<file path="config.mk">
export PLATFORM = ihp-sg13g2
export DESIGN_NAME = skintone_pixel_pipe
export DESIGN_NICKNAME = d
export VERILOG_FILES = /design/src/rtl/skintone_pixel_pipe.sv
export SDC_FILE = /design/constraint.sdc
export NUM_CORES = 1
export LEC_CHECK = 0
export BUFFER_PORTS_ARGS = -buffer_cell sg13g2_buf_2
export CORE_AREA = 20 20 83 86
export DETAILED_ROUTE_END_ITERATION = 10
export DIE_AREA = 0 0 103 106
export PLACE_DENSITY = 0.66
export SLEW_MARGIN = 25
export SYNTH_ARGS = -nofsm -noshare
export SYNTH_HDL_FRONTEND = slang
export SYNTH_SLANG_ARGS = --single-unit
</file>
<file path="constraint.sdc">
create_clock -name clk -period 2 [get_ports clk]
set_input_delay 0.3 -clock clk [delete_from_list [all_inputs] [get_ports clk]]
set_output_delay 0.3 -clock clk [all_outputs]
set_load 0.02 [all_outputs]
</file>
<file path="src/rtl/skintone_pixel_pipe.sv">
// skintone_pixel_pipe: elastic multi-lane RGB skin-tone classifier, STAGES deep.
// Defining SKINTONE_STATS_EN adds saturating stat_beats/stat_skin output counters.
module skintone_pixel_pipe #(
  parameter int LANES    = 1,
  parameter int CH_W     = 8,
  parameter int RESULT_W = 8,
  parameter int STAGES   = 3,
  parameter int R_MIN    = 95,
  parameter int G_MIN    = 40,
  parameter int B_MIN    = 20,
  parameter int DIFF_MIN = 15
) (
  input  logic                       clk,
  input  logic                       rst,
  input  logic [LANES*3*CH_W-1:0]    pixel_datain,
  input  logic                       pixel_datain_valid,
  output logic                       pixel_datain_ready,
  output logic [LANES*RESULT_W-1:0]  result_dataout,
  output logic                       result_dataout_valid,
  input  logic                       result_dataout_ready
`ifdef SKINTONE_STATS_EN
  ,
  output logic [31:0]                stat_beats,
  output logic [31:0]                stat_skin
`endif
);
  localparam int DW = LANES*RESULT_W;
  logic [STAGES-1:0]  v_q, v_d, en;
  logic [LANES*5-1:0] cmp_q, cmp_d;
  logic [DW-1:0]      res_q [1:STAGES-1];
  logic [DW-1:0]      res_d [1:STAGES-1];
  // R-G is taken one bit wider and signed so that R<G is negative instead of wrapping.
  function automatic logic [4:0] cmp(input logic [3*CH_W-1:0] p);
    logic [CH_W-1:0] r, g, b;
    r = p[3*CH_W-1:2*CH_W];
    g = p[2*CH_W-1:CH_W];
    b = p[CH_W-1:0];
    return {r > CH_W'(R_MIN), g > CH_W'(G_MIN), b > CH_W'(B_MIN), r > b,
            ($signed({1'b0, r}) - $signed({1'b0, g})) > $signed((CH_W+1)'(DIFF_MIN))};
  endfunction
  always_comb begin
    cmp_d = cmp_q;
    res_d = res_q;
    // A stage may load unless it and every stage after it are full while the sink stalls.
    for (int k = 0; k < STAGES; k++)
      en[k] = result_dataout_ready || ((v_q >> k) != ({STAGES{1'b1}} >> k));
    v_d[0] = en[0] ? pixel_datain_valid : v_q[0];
    for (int k = 1; k < STAGES; k++) v_d[k] = en[k] ? v_q[k-1] : v_q[k];
    for (int l = 0; l < LANES; l++) begin
      cmp_d[l*5 +: 5] = en[0] ? cmp(pixel_datain[l*3*CH_W +: 3*CH_W]) : cmp_q[l*5 +: 5];
      res_d[1][l*RESULT_W +: RESULT_W] = en[1] ? {RESULT_W{&cmp_q[l*5 +: 5]}}
                                               : res_q[1][l*RESULT_W +: RESULT_W];
    end
    for (int k = 2; k < STAGES; k++) res_d[k] = en[k] ? res_q[k-1] : res_q[k];
  end
  always_ff @(posedge clk or negedge rst) begin
    if (!rst) begin
      v_q   <= '0;
      cmp_q <= '0;
      for (int k = 1; k < STAGES; k++) res_q[k] <= '0;
    end else begin
      v_q   <= v_d;
      cmp_q <= cmp_d;
      res_q <= res_d;
    end
  end
  assign pixel_datain_ready   = en[0];
  assign result_dataout       = res_q[STAGES-1];
  assign result_dataout_valid = v_q[STAGES-1];
`ifdef SKINTONE_STATS_EN
  logic        fire;
  logic [31:0] beats_q, beats_d, skin_q, skin_d;
  logic [32:0] skin_sum;
  always_comb begin
    fire = v_q[STAGES-1] && result_dataout_ready;
    skin_sum = {1'b0, skin_q};
    for (int l = 0; l < LANES; l++) skin_sum = skin_sum + 33'(res_q[STAGES-1][l*RESULT_W]);
    beats_d = (fire && beats_q != '1) ? beats_q + 32'd1 : beats_q;
    skin_d  = !fire ? skin_q : skin_sum[32] ? '1 : skin_sum[31:0];
  end
  always_ff @(posedge clk or negedge rst) begin
    if (!rst) begin
      beats_q <= '0;
      skin_q  <= '0;
    end else begin
      beats_q <= beats_d;
      skin_q  <= skin_d;
    end
  end
  assign stat_beats = beats_q;
  assign stat_skin  = skin_q;
`endif
endmodule

</file>
Word level (Yosys, flattened, before mapping)
Index checks and enable logic that the tools add are counted.
{ "word_totals": {"ff_bits": 10, "word_cells": 19, "rom_bits": 0, "out_inout_bits": 10, "mem_count": 0, "inputBits": 28, "ram_bits": 0, "latch_bits": 0} }
{ "op_classes": {"add_sub_neg": 1, "mul": 0, "n_mux": 0, "n_div": 0, "n_bitwise": 1, "shift": 0, "order_cmp": 5, "n_reduce_logical": 4, "n_eq_ne": 2} }
{ "op_table": {"columns": ["cell", "n"], "rows": [
  ["$gt A9 B5 Y1 const B", 1],
  ["$sub A8 B8 Y9", 1],
  ["$gt A8 B5 Y1 const B", 1],
  ["$gt A8 B6 Y1 const B", 1],
  ["$gt A8 B7 Y1 const B", 1],
  ["$gt A8 B8 Y1", 1],
  ["$reduce_and A5 Y1", 1],
  ["$logic_or A1 B1 Y1", 3],
  ["$ne A3 B3 Y1 const B", 1],
  ["$ne A2 B2 Y1 const B", 1],
  ["$not A1 Y1", 1]
]} }

Depth between registers and ports, before layout
Gate-level depths: netlist of run 1.
{ "depth": {"word_depth": 2, "mapped_depth": 7, "ltp_nobuf": 6} }

Worst setup path after synthesis of run 1
OpenSTA, ideal clock, no wires.
{ "synth_path": {"path_kind": "input to register", "start": "input pixel_datain[21]", "end": "register cmp_q[0]", "n_path_buf": 1, "setup_time_ns": 0.139, "slack_ns": 0.890, "t_required_ns": 1.861, "arrival_time_ns": 0.972, "stages": 7, "path_cell_list": "buf_8 > xor2_1 > mux2_1 > nand2_1 > mux2_1 > a221oi_1 > a221oi_1"} }
{ "synth_via": {"elab_chain_len": 2} }
{ "synth_lines": {"columns": ["element", "line_no", "rtl"], "rows": [
  ["start, declared", "15", "input logic [LANES*3*CH_W-1:0] pixel_datain,"],
  ["$sub A8 B8 Y9", "39", "($signed({1'b0, r}) - $signed({1'b0, g})) > $signed((CH_W+1)'(DIFF_MIN))};"],
  ["$gt A9 B5 Y1", "39", null],
  ["end signal, assigned", "63", "cmp_q <= cmp_d;"],
  ["end, declared", "29", "logic [LANES*5-1:0] cmp_q, cmp_d;"]
]} }
Every way passes these cells.
A chain may end at the register's enable or synchronous reset.

Final worst setup path of run 1
{ "layout_path": {"start": "register v_q[2]", "end": "register cmp_q[0]"} }
{ "layout_via": {"elab_chain_len": 2} }
{ "layout_lines": {"columns": ["element", "line_no", "rtl"], "rows": [
  ["start, declared", "28", "logic [STAGES-1:0] v_q, v_d, en;"],
  ["start signal, assigned", "62", "v_q <= v_d;"],
  ["$ne A3 B3 Y1", "46", "en[k] = result_dataout_ready || ((v_q >> k) != ({STAGES{1'b1}} >> k));"],
  ["$logic_or A1 B1 Y1", "46", null]
]} }
Every way passes these cells.

==> flow_summary.toml, run 1 <==
[synthesis]
yosysTopAreaCellShare_pct = 30.8
synth_cells = 125
yosysSeqAreaShare_pct = 30.8
synth_flop_cell = "dfrbpq_1"
synth_top_cell_by_area = "dfrbpq_1"
ys_warn_count = 1
yosysUniqueCellTypes = 24
synth_seq_cells = 10
postSynthNetCount = 153
syn_area_um2 = 1590
ys_top_cells_by_area = "dfrbpq_1 (31%), a221oi_1 (8.2%), nand2b_1 (6.8%)"
avgSynthCellArea_um2 = 12.7
netlist_top_cells_count = "nand2b_1 (12), o21ai_1 (12), inv_1 (11), dfrbpq_1 (10)"

[sta]
period_share_pct = 64.4
worst_pin_slew_ps = 284
setup_viol = 0
whs_ps = 302
min_period_ps = 1290
skew_ps = 1.05
fmax_ghz = 0.777
drv_fanout = 0
slew_violations = 0
rsz0062_at_grt = "false"
max_slew_margin_pct = 88.7
final_hold_viol_count = 0
finalSetupTns_ps = 0
worst_slack_ps = 712

[detailed_routing]
avgViaCountPerCell = 6.15
drtAntennaViolNets = 0
drt_iter0_drc = 61
drc = 0
vias = 978
drt_first_pass_iters = 4
metal2_length_mm = 1.95
routedWlPerCell_um = 22.2
wl_metal3_mm = 1.49
totalWireLength_mm = 3.53
wl_metal4_um = 88

[floorplan]
dieArea_um2 = 10900
fp.dieH_um = 106
die_w_um = 103
io_pins = 38
coreArea_um2 = 3770
num_tap_cells = 0
initial_core_util_pct = 42.2
rows = 16

[placed_design]
gp_congestion = 0.547
place_ws_ps = 612
dpl_cell_area_um2 = 1870
dp_hpwl_mm = 3.06
numPortBuffers = 37

[clock_network]
clockBufferDepth = 2
clock_latency_ps = 160
cts_hold_buf = 0
cts_resized = 0
cts_buffers = 3
root_buffer = "buf_2"
cts_tree = "done"
clkSlewWorstSetupHoldPaths_ps = 50
cts.sinks = 10
cts_setup_buffers = 0
cts_max_level = 1

[worst_setup_path]
path_max_fanout = 8
worstSetupStartpointType = "flop"
criticalPathCategory = "reg2reg"
ff2ff_path_depth = 7
cp-end-kind = "flop"
crit_arrival_ps = 1310
cp.required_ps = 2020

[grt]
grt.overflow.total = 0
grt_use_total_pct = 4.68
antenna_found_initial = 0
grt_pass1_wl_mm = 5.69
grt_start_max_net_pins = 9
grt_pass1_vias = 984

[min_path]
min-delay-path-class = "in2reg"
min_path_cells = 2

[power_and_ir_drop]
power.density_nw_per_um2 = 269
p_leak_nw = 126
power_w = 0.000510
max-vdd-ir-drop_mv = 0.654

[final_layout]
n_antenna_cell = 0
drive_above_1_share_pct = 26.4
final_nets = 189
area.growth.synth_to_final_pct = 19.0
final_area_um2 = 1890
fillerInstances = 238

[flow_run]
max_cap_violations = 0

[outcome]
status = "finished, final reports clean"
==> final timing paths <==
kind	end	start	slack (ps)
worst max-delay path	cmp_q[0]	v_q[2]	710
max in group asynchronous	v_q[1]	rst	1420
worst min-delay path	v_q[0]	pixel_datain_valid	300
min in group asynchronous	result_dataout[0]	rst	350
worst max register to register	cmp_q[0]	v_q[2]	710
worst min register to register	result_dataout[0]	result_dataout[0]	300
==> flip-flops by register name (all words and copies together) (netlist names) <==
name	count
res_q	1
v_q	3
result_dataout	1
cmp_q	5
==> cells in the final DEF, fill, tap and decap left out <==
cell type   n
a21o_1      2
a21oi_1     9
a221oi_1    9
a22oi_1     3
and2_1      5
and4_1      1
buf_1       4
buf_2      40
dfrbpq_1   10
inv_1      11
mux2_1      4
nand2_1     8
nand2b_1   12
nand3_1     7
nand4_1     1
nor2_1      5
nor2b_1     8
nor2b_2     2
nor3_1      2
nor4_1      1
o21ai_1    12
or2_1       1
or3_1       1
xor2_1      1
==> power by group <==
group          internal [W]  switching [W]
clock network     0.0000298      0.0000389
logic             0.0000669      0.0000793
registers          0.000287     0.00000723
==> critical path: stages (launching register included) <==
cell,delay (ps)
dfrbpq_1,190
nor2b_2,150
nand3_1,280
buf_1,180
nand2_1,50
mux2_1,100
a221oi_1,40
a221oi_1,150
==> metrics by stage <==
stage / utilization [%] / std cells
floorplan: - / 125
global placement: 49.5 / 156
detailed placement: 49.5 / 156
CTS: 50.2 / 159
global route: 50.2 / 159
finish: 50.2 / 159
==> area by class of cell <==
class / count / area [um2] / share of cell area (%)
clock buffer: 3 / 27.2 / 1.44
inverter: 11 / 59.9 / 3.16
multi-input combinational: 94 / 953 / 50.3
sequential: 10 / 490 / 25.9
timing repair buffer: 41 / 365 / 19.3
==> cells by family (layout without fill, tap and decap cells) <==
kind of cell / count (synthesis) / after routing / share of synthesized area [%]
buffers and inverters: 21 / 55 / 9.35
AOI/OAI and AO/OA: 35 / 35 / 23.8
muxes: 4 / 4 / 4.56
and+or+nand+nor: 54 / 54 / 30.6
DFF: 10 / 10 / 30.8
xor gates and xnor gates: 1 / 1 / 0.912
==> layer usage <==
layer / GRT usage (%) / share of wire (%) / vias to the layer above
Metal1: - / - / 509
Metal2: 13.1 / 55 / 446
Metal3: 6.65 / 42 / 23
Metal4: 0 / 2.5 / 0
Metal5: 0 / 0 / -
(Power assumes the default switching activity.)
==> run 2, diff against run 1 <==
Clock period 2 ns to 1.2 ns, I/O delays scaled along.
==> run 2 against run 1 <==
- utilization rose by 0.43 points
- clock skew is essentially flat
- sequential share of layout area down 0.22 points
- cell count rose by 1.3%
- flip-flop and latch count unchanged
- design area is 0.86% higher
- critical path type is now reg2out
- critical endpoint is now pixel_datain_ready
==> flow_summary.toml, run 2 (synthesis gave the netlist of run 1 again) <==
[worst_setup_path]
crit_arrival_ps = 890
criticalPathCategory = "reg2out"
cp-end-kind = "primary output"
path_max_fanout = 8
cp.required_ps = 1020
worstSetupStartpointType = "flop"

[floorplan]
io_pins = 38
num_tap_cells = 0
initial_core_util_pct = 42.2
dieArea_um2 = 10900
die_w_um = 103
rows = 16
fp.dieH_um = 106
coreArea_um2 = 3770

[power_and_ir_drop]
combPwrFrac_pct = 29.0
power.density_nw_per_um2 = 446
p_clk_share_pct = 13.3
switching_power_w = 0.000209
swShare_pct = 24.6
power_w = 0.000851
p_leak_nw = 123
max-vdd-ir-drop_mv = 1.39
p_int_w = 0.000642
seqPwrFrac_pct = 57.6

[sta]
skew_ps = 0.964
drv_fanout = 0
period_share_pct = 89.2
rsz0062_at_grt = "false"
finalSetupTns_ps = 0
min_period_ps = 1070
final_hold_viol_count = 0
fmax_ghz = 0.935
max_slew_margin_pct = 92.5
worst_pin_slew_ps = 188
slew_violations = 0
setup_viol = 0

[placed_design]
numPortBuffers = 37
dp_hpwl_mm = 3.10
gp_congestion = 0.535

[clock_network]
cts_buffers = 3
cts_max_level = 1
root_buffer = "buf_2"
clockBufferDepth = 2
clock_latency_ps = 150
cts.sinks = 10
cts_hold_buf = 0
cts_tree = "done"
clkSlewWorstSetupHoldPaths_ps = 50

[final_layout]
top_regs = "cmp_q (5), v_q (3)"
fillerInstances = 240
largest_register = "cmp_q"
final_common_cell = "buf_2"
final_cell_mix = "buf_2 (41), nand2b_1 (12), o21ai_1 (12), inv_1 (11), dfrbpq_1 (10)"
final_nets = 191
n_antenna_cell = 0
drive_above_1_share_pct = 26.7
largest_reg_flops = 5
area.growth.synth_to_final_pct = 20.1

[detailed_routing]
totalWireLength_mm = 3.60
drt_first_pass_iters = 4
avgViaCountPerCell = 5.98
drc = 0
drtAntennaViolNets = 0
wl_metal3_mm = 1.48
routedWlPerCell_um = 22.4
vias = 962
drt_iter0_drc = 69
metal2_length_mm = 2.01
wl_metal4_um = 107

[flow_run]
max_cap_violations = 0

[min_path]
min-delay-path-class = "in2reg"

[outcome]
status = "finished, final reports clean"

[grt]
grt.overflow.total = 0
grt_use_total_pct = 4.86
grt_start_max_net_pins = 9
grt_pass1_vias = 1034
grt_pass1_wl_mm = 6.00
antenna_found_initial = 0
## run 2: cell count changes in the layout (fill, tap and decap cells not counted), sizes merged
cell / before / now
buf: 44 / 46
## run 2: worst paths after layout
| kind | startpoint | end | slack [ps] | cells after the start |
|---|---|---|---|---|
| hold reg to reg | result_dataout[0] | result_dataout[0] | 290 | 2 |
| hold / removal | pixel_datain_valid | v_q[0] | 180 | 2 |
| setup reg to reg | v_q[2] | cmp_q[0] | 170 | 7 |
| max in group asynchronous | rst | cmp_q[3] | 750 | 2 |
| min in group asynchronous | rst | cmp_q[1] | 240 | 1 |
| setup / recovery | v_q[2] | pixel_datain_ready | 130 | 4 |
## run 2: what timing repair did
action,in CTS,in global routing
gates resized for setup,0,1
setup buffers,0,1
setup endpoints to repair,0,1
## run 2: worst max-delay path: stages, from the launching register on
cell and delay [ps]:
dfrbpq_1 190, nor2b_2 160, nand3_1 130, buf_2 140, buf_2 110
## run 2: stage by stage
| step | instance area [um2] | cells | utilization (%) | setup slack (ps) | hold slack, ps |
|---|---|---|---|---|---|
| floorplan | 1590 | 125 | - | 205 | 268 |
| global placement | 1870 | 157 | 49.7 | 107 | 275 |
| detailed placement | 1870 | 157 | 49.7 | 71.4 | 277 |
| CTS | 1900 | 160 | 50.4 | 16.0 | 180 |
| global route | 1910 | 161 | 50.6 | 56.6 | 183 |
| finish | 1910 | 161 | 50.6 | 130 | 181 |
## run 2: area by class of cell
class	instances	area [um2]	area share, %
multi-input combinational	94	953	49.9
inverter	11	59.9	3.13
sequential	10	490	25.6
timing repair buffer	43	381	19.9
clock buffer	3	27.2	1.42
## run 2: metal layers
metal	track usage, %	vias up	part of all wire, %
Metal3	7.18	23	41
Metal2	13.1	425	56
Metal5	0	-	0
Metal1	-	514	-
Metal4	0.0920	0	3.0
## run 2: power groups by stage
stage	Sequential (W)	Clock, W	Combinational [W]
floorplan	0.000498	0	0.000154
global placement	0.000496	0	0.000240
detailed placement	0.000497	0	0.000245
CTS	0.000491	0.000116	0.000246
global route	0.000493	0.000127	0.000274
finish	0.000490	0.000114	0.000247
